## src/rtl/sram_arbiter_pkg.sv

```systemverilog
// Shared types for the SRAM port arbiter: FSM state encoding and the fixed
// byte-enable width of the memory connection.
package sram_arbiter_pkg;

  localparam int BE_W = 2;

  typedef enum logic [2:0] {
    ST_IDLE  = 3'd0,
    ST_ISSUE = 3'd1,
    ST_WAIT  = 3'd2,
    ST_DONE  = 3'd3,
    ST_DUMP  = 3'd4
  } arb_state_e;

endpackage

```

## src/rtl/sram_arbiter_rr_picker.sv

```systemverilog
// Combinational round-robin picker: first requester set in req_i, scanning
// upward from last_grant_i+1 with wrap-around.
module rr_picker #(
  parameter  int N_REQ = 4,
  localparam int IDX_W = $clog2(N_REQ)
) (
  input  logic [N_REQ-1:0] req_i,
  input  logic [IDX_W-1:0] last_grant_i,
  output logic             found_o,
  output logic [IDX_W-1:0] winner_o
);

  localparam int CW = IDX_W + 1;

  logic [CW-1:0] cand_s;
  logic          hit_s;

  // Scan candidates in priority order; the first hit wins.
  always_comb begin
    found_o  = 1'b0;
    winner_o = '0;
    cand_s   = '0;
    hit_s    = 1'b0;
    for (int i = 0; i < N_REQ; i++) begin
      // last_grant + i + 1 never exceeds 2*N_REQ-1, so one subtraction wraps it.
      cand_s   = {1'b0, last_grant_i} + CW'(i + 1);
      cand_s   = (cand_s >= CW'(N_REQ)) ? (cand_s - CW'(N_REQ)) : cand_s;
      hit_s    = !found_o && req_i[cand_s[IDX_W-1:0]];
      winner_o = hit_s ? cand_s[IDX_W-1:0] : winner_o;
      found_o  = found_o | hit_s;
    end
  end

endmodule

```

## src/rtl/sram_arbiter.sv

```systemverilog
// Round-robin arbiter/sequencer sharing one single-port SRAM between N_REQ
// requesters, with a drain-then-dump sequence for the memory image.
module sram_arbiter
  import sram_arbiter_pkg::*;
#(
  parameter  int N_REQ  = 4,
  parameter  int ADDR_W = 12,
  parameter  int DATA_W = 8,
  localparam int IDX_W  = $clog2(N_REQ)
) (
  input  logic                     clk,
  input  logic                     rst,
  input  logic [N_REQ-1:0]         req,
  input  logic [N_REQ-1:0]         we,
  input  logic [BE_W*N_REQ-1:0]    byte_en,
  input  logic [N_REQ*ADDR_W-1:0]  addr,
  input  logic [N_REQ*DATA_W-1:0]  wdata,
  output logic [N_REQ-1:0]         ack,
  output logic [DATA_W-1:0]        rdata,
  output logic [IDX_W-1:0]         grant_id,
  output logic                     busy,
  input  logic                     dump_req,
  output logic                     mem_read,
  output logic                     mem_write,
  output logic [BE_W-1:0]          mem_byte_en,
  output logic [ADDR_W-1:0]        mem_addr,
  output logic [DATA_W-1:0]        mem_wdata,
  input  logic [DATA_W-1:0]        mem_rdata,
  output logic                     mem_dump
);

  arb_state_e        state_q, state_d;
  logic [IDX_W-1:0]  last_grant_q, last_grant_d;
  logic [IDX_W-1:0]  grant_id_q, grant_id_d;
  logic              we_q, we_d;
  logic [BE_W-1:0]   mem_byte_en_q, mem_byte_en_d;
  logic [ADDR_W-1:0] mem_addr_q, mem_addr_d;
  logic [DATA_W-1:0] mem_wdata_q, mem_wdata_d;
  logic [DATA_W-1:0] rdata_q, rdata_d;
  logic [N_REQ-1:0]  ack_q, ack_d;
  logic              mem_read_q, mem_read_d;
  logic              mem_write_q, mem_write_d;
  logic              mem_dump_q, mem_dump_d;
  logic              busy_q, busy_d;
  logic              dump_armed_q, dump_armed_d;

  logic              found_s;
  logic [IDX_W-1:0]  winner_s;

  rr_picker #(
    .N_REQ (N_REQ)
  ) u_picker (
    .req_i        (req),
    .last_grant_i (last_grant_q),
    .found_o      (found_s),
    .winner_o     (winner_s)
  );

  // Next-state and registered-output logic; outputs are computed one cycle
  // ahead so every port comes straight from a flop.
  always_comb begin
    state_d       = state_q;
    last_grant_d  = last_grant_q;
    grant_id_d    = grant_id_q;
    we_d          = we_q;
    mem_byte_en_d = mem_byte_en_q;
    mem_addr_d    = mem_addr_q;
    mem_wdata_d   = mem_wdata_q;
    rdata_d       = rdata_q;
    ack_d         = '0;
    mem_read_d    = 1'b0;
    mem_write_d   = 1'b0;
    mem_dump_d    = 1'b0;
    // The dump flag re-arms whenever dump_req is seen low, in any state.
    dump_armed_d  = dump_req ? dump_armed_q : 1'b1;

    case (state_q)
      ST_IDLE: begin
        if (dump_req && dump_armed_q) begin
          state_d      = ST_DUMP;
          mem_dump_d   = 1'b1;
          dump_armed_d = 1'b0;
        end else if (found_s) begin
          state_d       = ST_ISSUE;
          grant_id_d    = winner_s;
          last_grant_d  = winner_s;
          we_d          = we[winner_s];
          mem_byte_en_d = byte_en[int'(winner_s)*BE_W +: BE_W];
          mem_addr_d    = addr[int'(winner_s)*ADDR_W +: ADDR_W];
          mem_wdata_d   = wdata[int'(winner_s)*DATA_W +: DATA_W];
          mem_write_d   = we[winner_s];
          mem_read_d    = !we[winner_s];
        end else begin
          state_d = ST_IDLE;
        end
      end
      ST_ISSUE: begin
        if (we_q) begin
          state_d           = ST_DONE;
          ack_d[grant_id_q] = 1'b1;
        end else begin
          state_d = ST_WAIT;
        end
      end
      ST_WAIT: begin
        state_d           = ST_DONE;
        rdata_d           = mem_rdata;
        ack_d[grant_id_q] = 1'b1;
      end
      ST_DONE: begin
        state_d = ST_IDLE;
      end
      ST_DUMP: begin
        state_d = ST_IDLE;
      end
      default: begin
        state_d = ST_IDLE;
      end
    endcase

    busy_d = (state_d != ST_IDLE);
  end

  // State and output registers; reset aborts any transaction in flight.
  always_ff @(posedge clk or negedge rst) begin
    if (!rst) begin
      state_q       <= ST_IDLE;
      last_grant_q  <= IDX_W'(N_REQ - 1);
      grant_id_q    <= '0;
      we_q          <= 1'b0;
      mem_byte_en_q <= '0;
      mem_addr_q    <= '0;
      mem_wdata_q   <= '0;
      rdata_q       <= '0;
      ack_q         <= '0;
      mem_read_q    <= 1'b0;
      mem_write_q   <= 1'b0;
      mem_dump_q    <= 1'b0;
      busy_q        <= 1'b0;
      dump_armed_q  <= 1'b1;
    end else begin
      state_q       <= state_d;
      last_grant_q  <= last_grant_d;
      grant_id_q    <= grant_id_d;
      we_q          <= we_d;
      mem_byte_en_q <= mem_byte_en_d;
      mem_addr_q    <= mem_addr_d;
      mem_wdata_q   <= mem_wdata_d;
      rdata_q       <= rdata_d;
      ack_q         <= ack_d;
      mem_read_q    <= mem_read_d;
      mem_write_q   <= mem_write_d;
      mem_dump_q    <= mem_dump_d;
      busy_q        <= busy_d;
      dump_armed_q  <= dump_armed_d;
    end
  end

  assign ack         = ack_q;
  assign rdata       = rdata_q;
  assign grant_id    = grant_id_q;
  assign busy        = busy_q;
  assign mem_read    = mem_read_q;
  assign mem_write   = mem_write_q;
  assign mem_byte_en = mem_byte_en_q;
  assign mem_addr    = mem_addr_q;
  assign mem_wdata   = mem_wdata_q;
  assign mem_dump    = mem_dump_q;

endmodule

```

## config.mk

```make
export PLATFORM = asap7
export DESIGN_NAME = sram_arbiter
export DESIGN_NICKNAME = d
export VERILOG_FILES = /design/src/rtl/sram_arbiter_pkg.sv /design/src/rtl/sram_arbiter_rr_picker.sv /design/src/rtl/sram_arbiter.sv
export SDC_FILE = /design/constraint.sdc
export NUM_CORES = 1
export LEC_CHECK = 0
export BUFFER_PORTS_ARGS = -buffer_cell BUFx2_ASAP7_75t_R
export CORE_UTILIZATION = 44
export CORNER = TC
export DETAILED_ROUTE_END_ITERATION = 8
export HOLD_SLACK_MARGIN = 12.0
export PLACE_DENSITY = 0.78
export SLEW_MARGIN = 40
export SYNTH_ARGS = -nofsm -noshare
export SYNTH_HDL_FRONTEND = slang
export SYNTH_SLANG_ARGS = --single-unit
export TNS_END_PERCENT = 100
```

## constraint.sdc

```tcl
# times in ps, capacitances in fF
create_clock -name clk -period 325 [get_ports clk]
set_input_delay 16.25 -clock clk [delete_from_list [all_inputs] [get_ports clk]]
set_output_delay 16.25 -clock clk [all_outputs]
set_load 5 [all_outputs]
```

==> results of run 1 <==
==> cells in the final DEF, fill, tap and decap left out, types with 2 or more instances in the layout <==
cell type / count
AND2x2: 45
AND3x1: 10
AO211x2: 2
AO21x1: 26
AO221x1: 14
AOI21x1: 3
AOI221x1: 10
BUFx2: 261
BUFx3: 7
BUFx6f: 4
DFFASRHQNx1: 46
INVx1: 56
NAND2x1: 12
NOR2x1: 8
OA211x2: 11
OA21x2: 16
OAI21x1: 12
OR2x2: 11
TIEHIx1: 46
==> final cells by class <==
class	count	area, um^2	area share (%)
timing repair buffer	269	20.2	31.3
multi-input combinational	184	19.6	30.3
sequential	46	17.4	27.0
inverter	57	2.51	3.88
tap	70	2.04	3.16
tie	46	2.01	3.11
clock buffer	8	0.816	1.26
==> kinds of logic after synthesis <==
family	share of synthesized area, %
other cells	0.107
compound gates	28.8
flops	42.5
simple gates	18.5
buf+inv	9.63
xor+xnor	0.391
==> power by group <==
| part | total (mW) | leakage (nW) | switching (mW) | internal, mW |
|---|---|---|---|---|
| logic | 0.730 | 38.6 | 0.386 | 0.345 |
| clock network | 0.0933 | 0.955 | 0.0515 | 0.0419 |
| registers | 0.314 | 7.88 | 0.0437 | 0.270 |
| total | 1.14 | 47.4 | 0.481 | 0.657 |
==> worst register-to-register path, stage delays in order, from the launching register on <==
cell         delay [ps]
DFFASRHQNx1          81
AND2x2               32
AO21x1               26
AOI221x1             21
BUFx6f               23
BUFx4                34
NAND2x1              11
OA211x2              38
AOI221x1             16
BUFx2                23
==> registers in the layout, summed over array words and instances (netlist names), 2 cells and up <==
name          count
mem_addr         12
mem_wdata         8
rdata             8
ack               4
grant_id          2
last_grant_q      2
mem_byte_en       2
state_q           2
==> through the flow <==
| step | cells | util (%) | hold slack [ps] | power, mW |
|---|---|---|---|---|
| 6_report | 680 | 71.2 | 13.5 | 1.14 |
| 5_1_grt | 680 | 71.2 | 12.0 | 1.18 |
| 4_1_cts | 667 | 69.8 | 12.0 | 1.11 |
| 3_5_place_dp | 558 | 60.8 | 33.1 | 0.937 |
| 3_3_place_gp | 558 | 60.8 | 32.7 | 0.929 |
| 2_1_floorplan | 351 | - | -10.4 | 0.804 |
==> cells in the mapped netlist (2+ instances only) <==
| cell | number |
|---|---|
| AO211x2 | 2 |
| NOR2x1 | 8 |
| AOI221x1 | 10 |
| DFFASRHQNx1 | 46 |
| AND2x2 | 45 |
| AOI21x1 | 3 |
| AND3x1 | 10 |
| BUFx2 | 12 |
| OA21x2 | 16 |
| INVx1 | 57 |
| BUFx3 | 5 |
| AO21x1 | 26 |
| NAND2x1 | 12 |
| AO221x1 | 14 |
| OAI21x1 | 12 |
| OR2x2 | 11 |
| OA211x2 | 11 |
==> layer usage <==
layer	vias to the layer above	track usage (%)	part of all wire, %	wire length (um)
M4	79	4.82	13	152
M3	314	20.9	49	571
M1	1571	-	-	-
M2	2099	18.7	31	358
M6	0	0	0	0
M7	-	0	0	0
M5	0	4.32	7.0	82
==> path summary, 6_finish.rpt <==
path,end,slack [ps],cells past startpoint
hold reg to reg,grant_id[0],64,1
min in group asynchronous,dump_armed_q,18,5
setup / recovery,mem_byte_en[0],11,9
setup reg to reg,mem_byte_en[0],11,9
hold / removal,mem_addr[9],13,4
max in group asynchronous,mem_addr[11],250,5
==> repair_timing <==
action / 4_1_cts / 5_1_grt
setup endpoints to repair: 0 / 18
setup buffers: 0 / 2
hold buffers: 101 / 8
resized for setup: 0 / 8
endpoints found under the hold margin: 63 / 6
==> summary.md, run 1 <==
| Metric | Value |
|---|---|
| Crit-path cells | AND2x2, AO21x1, AOI221x1, BUFx6f, BUFx4, NAND2x1, OA211x2, AOI221x1, BUFx2 |
| Final Skew | 5.47 ps |
| Slew HR | 63.0% |
| P&R area growth vs syn | 57.5% |
| Clock slew at reported path FFs | 42 ps |
| CTS tree | done |
| HPWL Detailed | between 700 and 800 um |
| Hold path start | addr[45] |
| #FFs+latches synth | 46 |
| Core footprint | 90.8 um^2 |
| Fin worst setup slack | 10.6 ps |
| Routed Antenna Nets | 0 |
| Netlist cell types | 23 |
| Clock latency on the worst-skew pair | 55 ps |
| GRT Total Usage | 9.96% |
| Top cells by area, synth | DFFASRHQNx1 (42%), AND2x2 (9.6%), INVx1 (6.1%) |
| Remaining DRCs | 0 |
| IO buf count | 146 |
| Minimum clock period | 314 ps |
| Slew @ Worst Pin | 118 ps |
| CP Buf/Inv Count | 3 |
| Max stage delay cell, worst path | DFFASRHQNx1 |
| Width of the die | 11.7 um |
| Area of all placed cells without fillers | 64.7 um^2 |
| Worst EP arrival | 358 ps |
| Largest net degree at the start of global routing | 56 |
| Worst VDD drop | 6460 uV |
| Longest Clk Path Bufs | 2 |
| Max-slew violations | 0 |
| Clk root buf | BUFx2 |
| Row cnt | 35 |
| Final hold viol count | 0 |
| Vias per Instance | between 5 and 6 |
| CP peak stage delay | just over 80 ps |
| Most used cell, CP | AOI221x1 |
| Initial DRC count | 86 |
| Vias | 4063 |
| Achievable frequency | 3180 MHz |
| Min-Delay Path Class | in -> reg |
| Mapped cell area | approximately 41 um^2 |
| Crit-path max FO | 7 |
| Num CTS Buffers | 5 |
| Gr ovfl total | 0 |
| Clk sinks | 46 |
| Fraction of layout cells with a size suffix above 1 | 59.8% |
| Critical R2R Launch | last_grant_q[1] |
| Final Wtd Congestion | 0.571 |
| Fillers | about 460 |
| Critical Path Source | last_grant_q[1] |
| RSZ-0062 raised after global routing | no |
| Yosys warns | 1 |
| Startpoint Class | flip-flop |
| I/O pin count | 147 |
| H-Tree Depth | 2 |
| Die H | 11.7 um |
| Dpl ws | just under 20 ps |
| Worst Setup Path Type | reg -> reg |
| First-pass GRT wire length | 1.78 mm |
| Top FF cell, synth | DFFASRHQNx1 |
| CP Capture Type | flip-flop |
| Worst EP required | 369 ps |
| Drt pass-1 iters | 4 |
| Synth async-reset ratio | 100% |
| Post-Place Cell Area | 55.2 um^2 |
| Initial Utilization | between 40% and 50% |
| Avg Synthesized Cell Area | 0.134 um^2 |
| # setup viols final | 0 |
| Post-Route WL | 1.16 mm |
| Max-Cap Viols | 0 |
| Pleak | between 40 and 50 nW |
| Delay-heaviest family, CP | compound AO/OA/AOI/OAI gates |
| TNS Setup | 0 ps |
| Seq/Total Area, Yosys | 42.5% |
| Cell count after synthesis | 306 |
| Number of global-route vias before repair | roughly 4000 |
| Power Dens Cells | 17600 mW/mm^2 |
| WL per Instance | around 1.7 um |
| Post-synth top area cell | DFFASRHQNx1 |
| Run status | complete, no violations |
| Total die area | 136 um^2 |
| N_diodes | 0 |
| Final Cycle Share | 96.8% |
| Nets | 716 |
| Share of the synthesized area in the top cell type | 42.5% |
No activity file was read; power rests on OpenSTA's default activity.
==> run 2, diff against run 1 <==
Settings changed: ABC_AREA set to 1, CORE_UTILIZATION 44 to 47, PLACE_DENSITY 0.78 to 0.79, SETUP_SLACK_MARGIN set to 5.0.
==> summary.md, run 2 <==
| Metric | Value |
|---|---|
| Run status | finished, violations left |
| Violated checks | negative setup slack |
| M3 WL | 927 um |
| Psw | about 1.0 mW |
| Cell-internal power | 1.08 mW |
| WL per Instance | ~1.8 um |
| Startpoint Class | flip-flop |
| Vias | 5585 |
| Drt pass-1 iters | 4 |
| Achievable frequency | 2790 MHz |
| Nets | 983 |
| Clock latency on the worst-skew pair | ~57 ps |
| Grt M4 use | 4.92% |
| Crit-path max FO | 5 |
| Sequential power share | 16.0% |
| Worst EP arrival | 402 ps |
| Fraction of power consumed by combinational cells | 79.6% |
| Share of the synthesized area in the top cell type | between 30 and 40% |
| Top FF cell, synth | DFFASRHQNx1 |
| Slew HR | a little under 60% |
| Placed cells | 718 |
| Routed Antenna Nets | 0 |
| Minimum clock period | 359 ps |
| Number of global-route vias before repair | around 5300 |
| Top cells by area, synth | DFFASRHQNx1 (34%), AOI21x1 (11%), NAND2x1 (11%) |
| Initial DRC count | 52 |
| Max stage delay cell, worst path | DFFASRHQNx1 |
| Finished Layout Cells | ~950 |
| Yosys warns | 1 |
| Seq/Total Area, Yosys | 34.0% |
| Tot Pwr | 2.09 mW |
| RSZ-0062 raised after global routing | yes |
| H-Tree Depth | 2 |
| Num CTS Buffers | 5 |
| Pleak | 68.6 nW |
| # setup viols final | 29 |
| Netlist cell types | 28 |
| Min-Delay Path Class | in -> reg |
| Final Cycle Share | 110% |
| HPWL Detailed | 984 um |
| Gr ovfl total | 0 |
| CP Buf/Inv Count | 4 |
| Row cnt | 38 |
| N_diodes | 0 |
| Power Dens Cells | 24000 mW/mm^2 |
| Longest Clk Path Bufs | 2 |
| DR WL M4 | 198 um |
| M3 Usage GRT | 28.3% |
| Initial Utilization | approximately half |
| Max FFs per register | 12 |
| Delay-heaviest family, CP | simple AND/OR/NAND/NOR gates |
| M2 usage | 23.2% |
| Fin worst setup slack | -33.5 ps |
| Mapped cell area | 51.4 um^2 |
| Slew @ Worst Pin | roughly 130 ps |
| Global-route layer with the greatest usage | M3 |
| Die H | 12.5 um |
| Clk root buf | BUFx2 |
| First-pass GRT wire length | 2.47 mm |
| Most frequent cells in the layout | BUFx2 (355), INVx1 (80), NAND2x1 (57) |
| Cell count after synthesis | 436 |
| Final Wtd Congestion | 0.553 |
| Width of the die | 12.5 um |
| Crit-path cells | BUFx3, NAND2x2, INVx2, NOR2x2, NAND2x2, BUFx3, OR4x1, NAND2x2, BUFx3, OAI21x1, OAI22x1, AND2x2 |
| Area of all placed cells without fillers | 86.9 um^2 |
| Largest net degree at the start of global routing | 30 |
| Avg Synthesized Cell Area | 0.118 um^2 |
| Max-Cap Viols | 0 |
| Post-Place Cell Area | 67.8 um^2 |
| GRT Total Usage | 12.5% |
| Core footprint | about 110 um^2 |
| Fraction of layout cells with a size suffix above 1 | between 50% and 60% |
| Clk network pwr share | 4.4% |
| Most frequent cell after synthesis | INVx1 |
| Max-slew violations | 0 |
| Final hold viol count | 0 |
| CTS tree | done |
| M2 Wirelength | 495 um |
| CP Capture Type | flip-flop |
| IO buf count | 146 |
| Total die area | roughly 160 um^2 |
| Fin util | between 80 and 90% |
| Post-synth top cells | INVx1 (81), NAND2x1 (63), AOI21x1 (49) |
| Post-Route WL | 1.71 mm |
| Worst hold slack | 11.3 ps |
| Worst Setup Path Type | reg -> reg |
| Final Skew | 6.60 ps |
| Worst EP required | approximately 370 ps |
| Remaining DRCs | 0 |
| Clock slew at reported path FFs | 47 ps |
| P&R area growth vs syn | 69.3% |
| #FFs+latches synth | 46 |
| Most common cell after layout, fill and taps aside | BUFx2 |
| Vias per Instance | 5.86 |
| Worst VDD drop | 10900 uV |
| Post-synth top area cell | DFFASRHQNx1 |
| Clk sinks | 46 |
| Synth async-reset ratio | 100% |
| CP peak stage delay | ~74 ps |
| I/O pin count | 147 |
| Switching part of the total power | between 40% and 50% |
[run 2: path summary, 6_finish.rpt]
check	startpoint	end	slack (ps)	depth (start not counted)
max reg2reg	last_grant_q[0]	mem_read	-34	12
min reg2reg	grant_id[0]	ack[2]	56	1
max	last_grant_q[0]	mem_read	-34	12
min	addr[23]	mem_addr[11]	11	6
min in group asynchronous	rst	last_grant_q[0]	16	5
max in group asynchronous	rst	dump_armed_q	211	5
[run 2: final cells by class]
class                           instances  area [um^2]
Timing Repair Buffer                  408         32.0
Fill cell                             440         20.0
Tie cell                               46         2.01
Clock inverter                          2        0.190
Tap cell                               76         2.22
Sequential cell                        46         17.4
Inverter                               85         3.91
Multi-Input combinational cell        284         28.6
Clock buffer                            6        0.569
[run 2: kinds of logic (layout without fill, tap and decap cells)]
group                     Yosys count  in the layout  share of synthesized area, %
and+or+nand+nor                   176            177                          31.3
AOI/OAI and AO/OA                 106            106                          22.8
buffers and inverters             106            501                          11.5
DFF                                46             46                          34.0
other                               1             46                        0.0852
xor gates and xnor gates            1              1                         0.312
[run 2: timing repair]
item / in CTS / in global routing
hold endpoints to repair: 66 / 22
hold buffers: 151 / 53
cloned: 7 / 0
endpoints found under the setup margin: 29 / 30
resized for setup: 30 / 8
setup buffers: 12 / 5
pin swaps: 17 / 16
[run 2: per-layer routing]
metal,share of wire (%),vias up
M7,0,-
M6,0,0
M5,5.0,0
M4,12,99
M3,54,419
M2,29,2912
M1,-,2155
[run 2: worst min-delay path, delay by kind of cell]
kind	cells	cell delay [ps]
compound gates	1	11
buf+inv	2	28
simple gates	3	37
[run 2: metrics by stage]
stage	setup TNS, ps	setup WS [ps]
2_1_floorplan	-350	-15.5
3_3_place_gp	-388	-17.3
3_5_place_dp	-622	-27.1
4_1_cts	-603	-27.5
5_1_grt	-989	-45.2
6_report	-695	-33.5
[run 2: power by group through the flow]
stage	Combinational [mW]	Sequential (mW)	Clock, mW
2_1_floorplan	1.13	0.332	0
6_report	1.66	0.333	0.0926
3_3_place_gp	1.33	0.336	0
3_5_place_dp	1.35	0.337	0
4_1_cts	1.60	0.331	0.0920
5_1_grt	1.72	0.337	0.0965
==> run 3, diff against run 2 <==
Settings changed: ABC_AREA 1 to unset, CORE_UTILIZATION 47 to 44, PLACE_DENSITY 0.79 to 0.78.
==> summary.md, run 3 (synthesis gave the netlist of run 1 again) <==
| Metric | Value |
|---|---|
| Sequential power share | between 20% and 30% |
| Worst Setup Path Type | reg -> reg |
| Final Wtd Congestion | 0.571 |
| GRT Total Usage | 10.3% |
| HPWL Detailed | 761 um |
| CP Capture Type | flip-flop |
| Width of the die | 11.7 um |
| P&R area growth vs syn | 59.1% |
| Minimum clock period | 318 ps |
| Max FFs per register | 12 |
| Fraction of power consumed by combinational cells | 63.2% |
| Clk network pwr share | 8.4% |
| Switching part of the total power | a little over two fifths |
| Routed Antenna Nets | 0 |
| CTS tree | done |
| Row cnt | 35 |
| Core footprint | 90.8 um^2 |
| TNS Setup | 0 ps |
| Worst VDD drop | 5920 uV |
| Register Area | 17.4 um^2 |
| Crit-path max FO | 28 |
| Nets | slightly above 700 |
| Cell-internal power | roughly 630 uW |
| WL per Instance | between 1.5 and 2 um |
| Power Dens Cells | 16900 mW/mm^2 |
| First-pass GRT wire length | about 1.8 mm |
| Slew HR | 63.8% |
| Most common cell after layout, fill and taps aside | BUFx2 |
| Fraction of layout cells with a size suffix above 1 | 60.4% |
| Worst EP required | 362 ps |
| Clk sinks | 46 |
| Worst EP arrival | approximately 360 ps |
| Startpoint Class | flip-flop |
| Final Skew | 4.90 ps |
| Number of global-route vias before repair | just over 4000 |
| Slew @ Worst Pin | 116 ps |
| Clock slew at reported path FFs | 39 ps |
| Longest Clk Path Bufs | 2 |
| Num CTS Buffers | 5 |
| Drt pass-1 iters | 3 |
| I/O pin count | 147 |
| Total die area | between 100 and 150 um^2 |
| Psw | approximately 470 uW |
| Achievable frequency | between 3000 and 4000 MHz |
| Vias | 4084 |
| Final hold viol count | 0 |
| Finished Layout Cells | between 600 and 700 |
| Clock latency on the worst-skew pair | 54 ps |
| Run status | complete, no violations |
| Die H | roughly 12 um |
| Vias per Instance | 5.93 |
| RSZ-0062 raised after global routing | yes |
| Post-Route WL | 1.17 mm |
| Gr ovfl total | 0 |
| IO buf count | 146 |
| Pleak | roughly 48 nW |
| # setup viols final | 0 |
| Min-Delay Path Class | in -> reg |
| Max-Cap Viols | 0 |
| N_diodes | 0 |
| Footprint of the multi-input gates | 19.8 um^2 |
| Most frequent cells in the layout | BUFx2 (273), INVx1 (56), DFFASRHQNx1 (46), TIEHIx1 (46), AND2x2 (42) |
| Largest net degree at the start of global routing | 56 |
| Fillers | 439 |
| Final Cycle Share | 98.0% |
| Initial DRC count | 42 |
| Clk root buf | BUFx2 |
| Placed cells | 558 |
| H-Tree Depth | 2 |
| Remaining DRCs | 0 |
| Max-slew violations | 0 |
| Initial Utilization | between 40% and 50% |
| Worst hold slack | between 10 and 15 ps |
[run 3: cell types whose count changed in the layout (fill, tap and decap cells not counted), moves of 10 or more]
cell,previous run,this run
NOR2x1,39,8
AO21x1,12,26
OA211x2,0,11
INVx1,80,56
OR2x2,36,11
BUFx3,40,7
BUFx2,355,273
BUFx6f,12,2
NAND2x1,57,12
AOI221x1,0,10
AO221x1,0,14
AND2x2,16,42
AOI21x1,49,3
[run 3: worst max-delay path, stage by stage (launching register included)]
cell	delay (ps)
DFFASRHQNx1	81
AND2x2	31
AO21x1	26
AOI221x1	30
BUFx12	39
AND2x4	26
AO21x1	14
BUFx2	18
AO221x1	25
[run 3: area by class of cell]
class,count,share of cell area [%]
flip-flops and latches,46,26.7
multi-input cells,184,30.3
clock buffers,8,1.25
inverters,57,3.84
tie cells,46,3.08
repair buffers,278,31.7
well taps,70,3.13
[run 3: what timing repair did]
item                                    4_1_cts  5_1_grt
hold buffers                                109       12
endpoints found under the setup margin        0       16
resized for setup                             0        9
setup buffers                                 0        1
hold endpoints to repair                     63        8
[run 3: power groups by stage]
stage	sequential [mW]	clock, mW	combinational, mW
2_1_floorplan	0.317	0	0.487
3_3_place_gp	0.318	0	0.611
3_5_place_dp	0.320	0	0.617
4_1_cts	0.314	0.0944	0.678
5_1_grt	0.318	0.0987	0.727
6_report	0.314	0.0924	0.697
[run 3: worst paths after layout]
kind                                 start             end  slack (ps)  cells past startpoint
max                        last_grant_q[1]     mem_addr[2]           7                      8
min reg2reg                    grant_id[0]     grant_id[0]          64                      1
max reg2reg                last_grant_q[1]     mem_addr[2]           7                      8
min in group asynchronous              rst    dump_armed_q          18                      5
min                               addr[16]     mem_addr[4]          14                      5
max in group asynchronous              rst  mem_byte_en[0]         251                      5
[run 3: per-layer routing]
| layer | track usage (%) | wire [um] | up-vias |
|---|---|---|---|
| M7 | 0 | 0 | - |
| M6 | 0 | 0 | 0 |
| M5 | 4.93 | 92 | 0 |
| M4 | 4.67 | 147 | 86 |
| M3 | 21.9 | 581 | 312 |
| M2 | 18.8 | 347 | 2097 |
| M1 | - | - | 1589 |
[run 3: stage by stage]
stage	util (%)	worst slack, ps	area (um^2)	total power [mW]
final	71.9	6.51	65.3	1.10
after floorplan	-	10.9	43.0	0.804
after CTS	70.4	8.97	64.0	1.09
after global placement	60.8	25.2	55.2	0.929
after detailed placement	60.8	19.3	55.2	0.937
after global routing	71.9	0.390	65.3	1.14
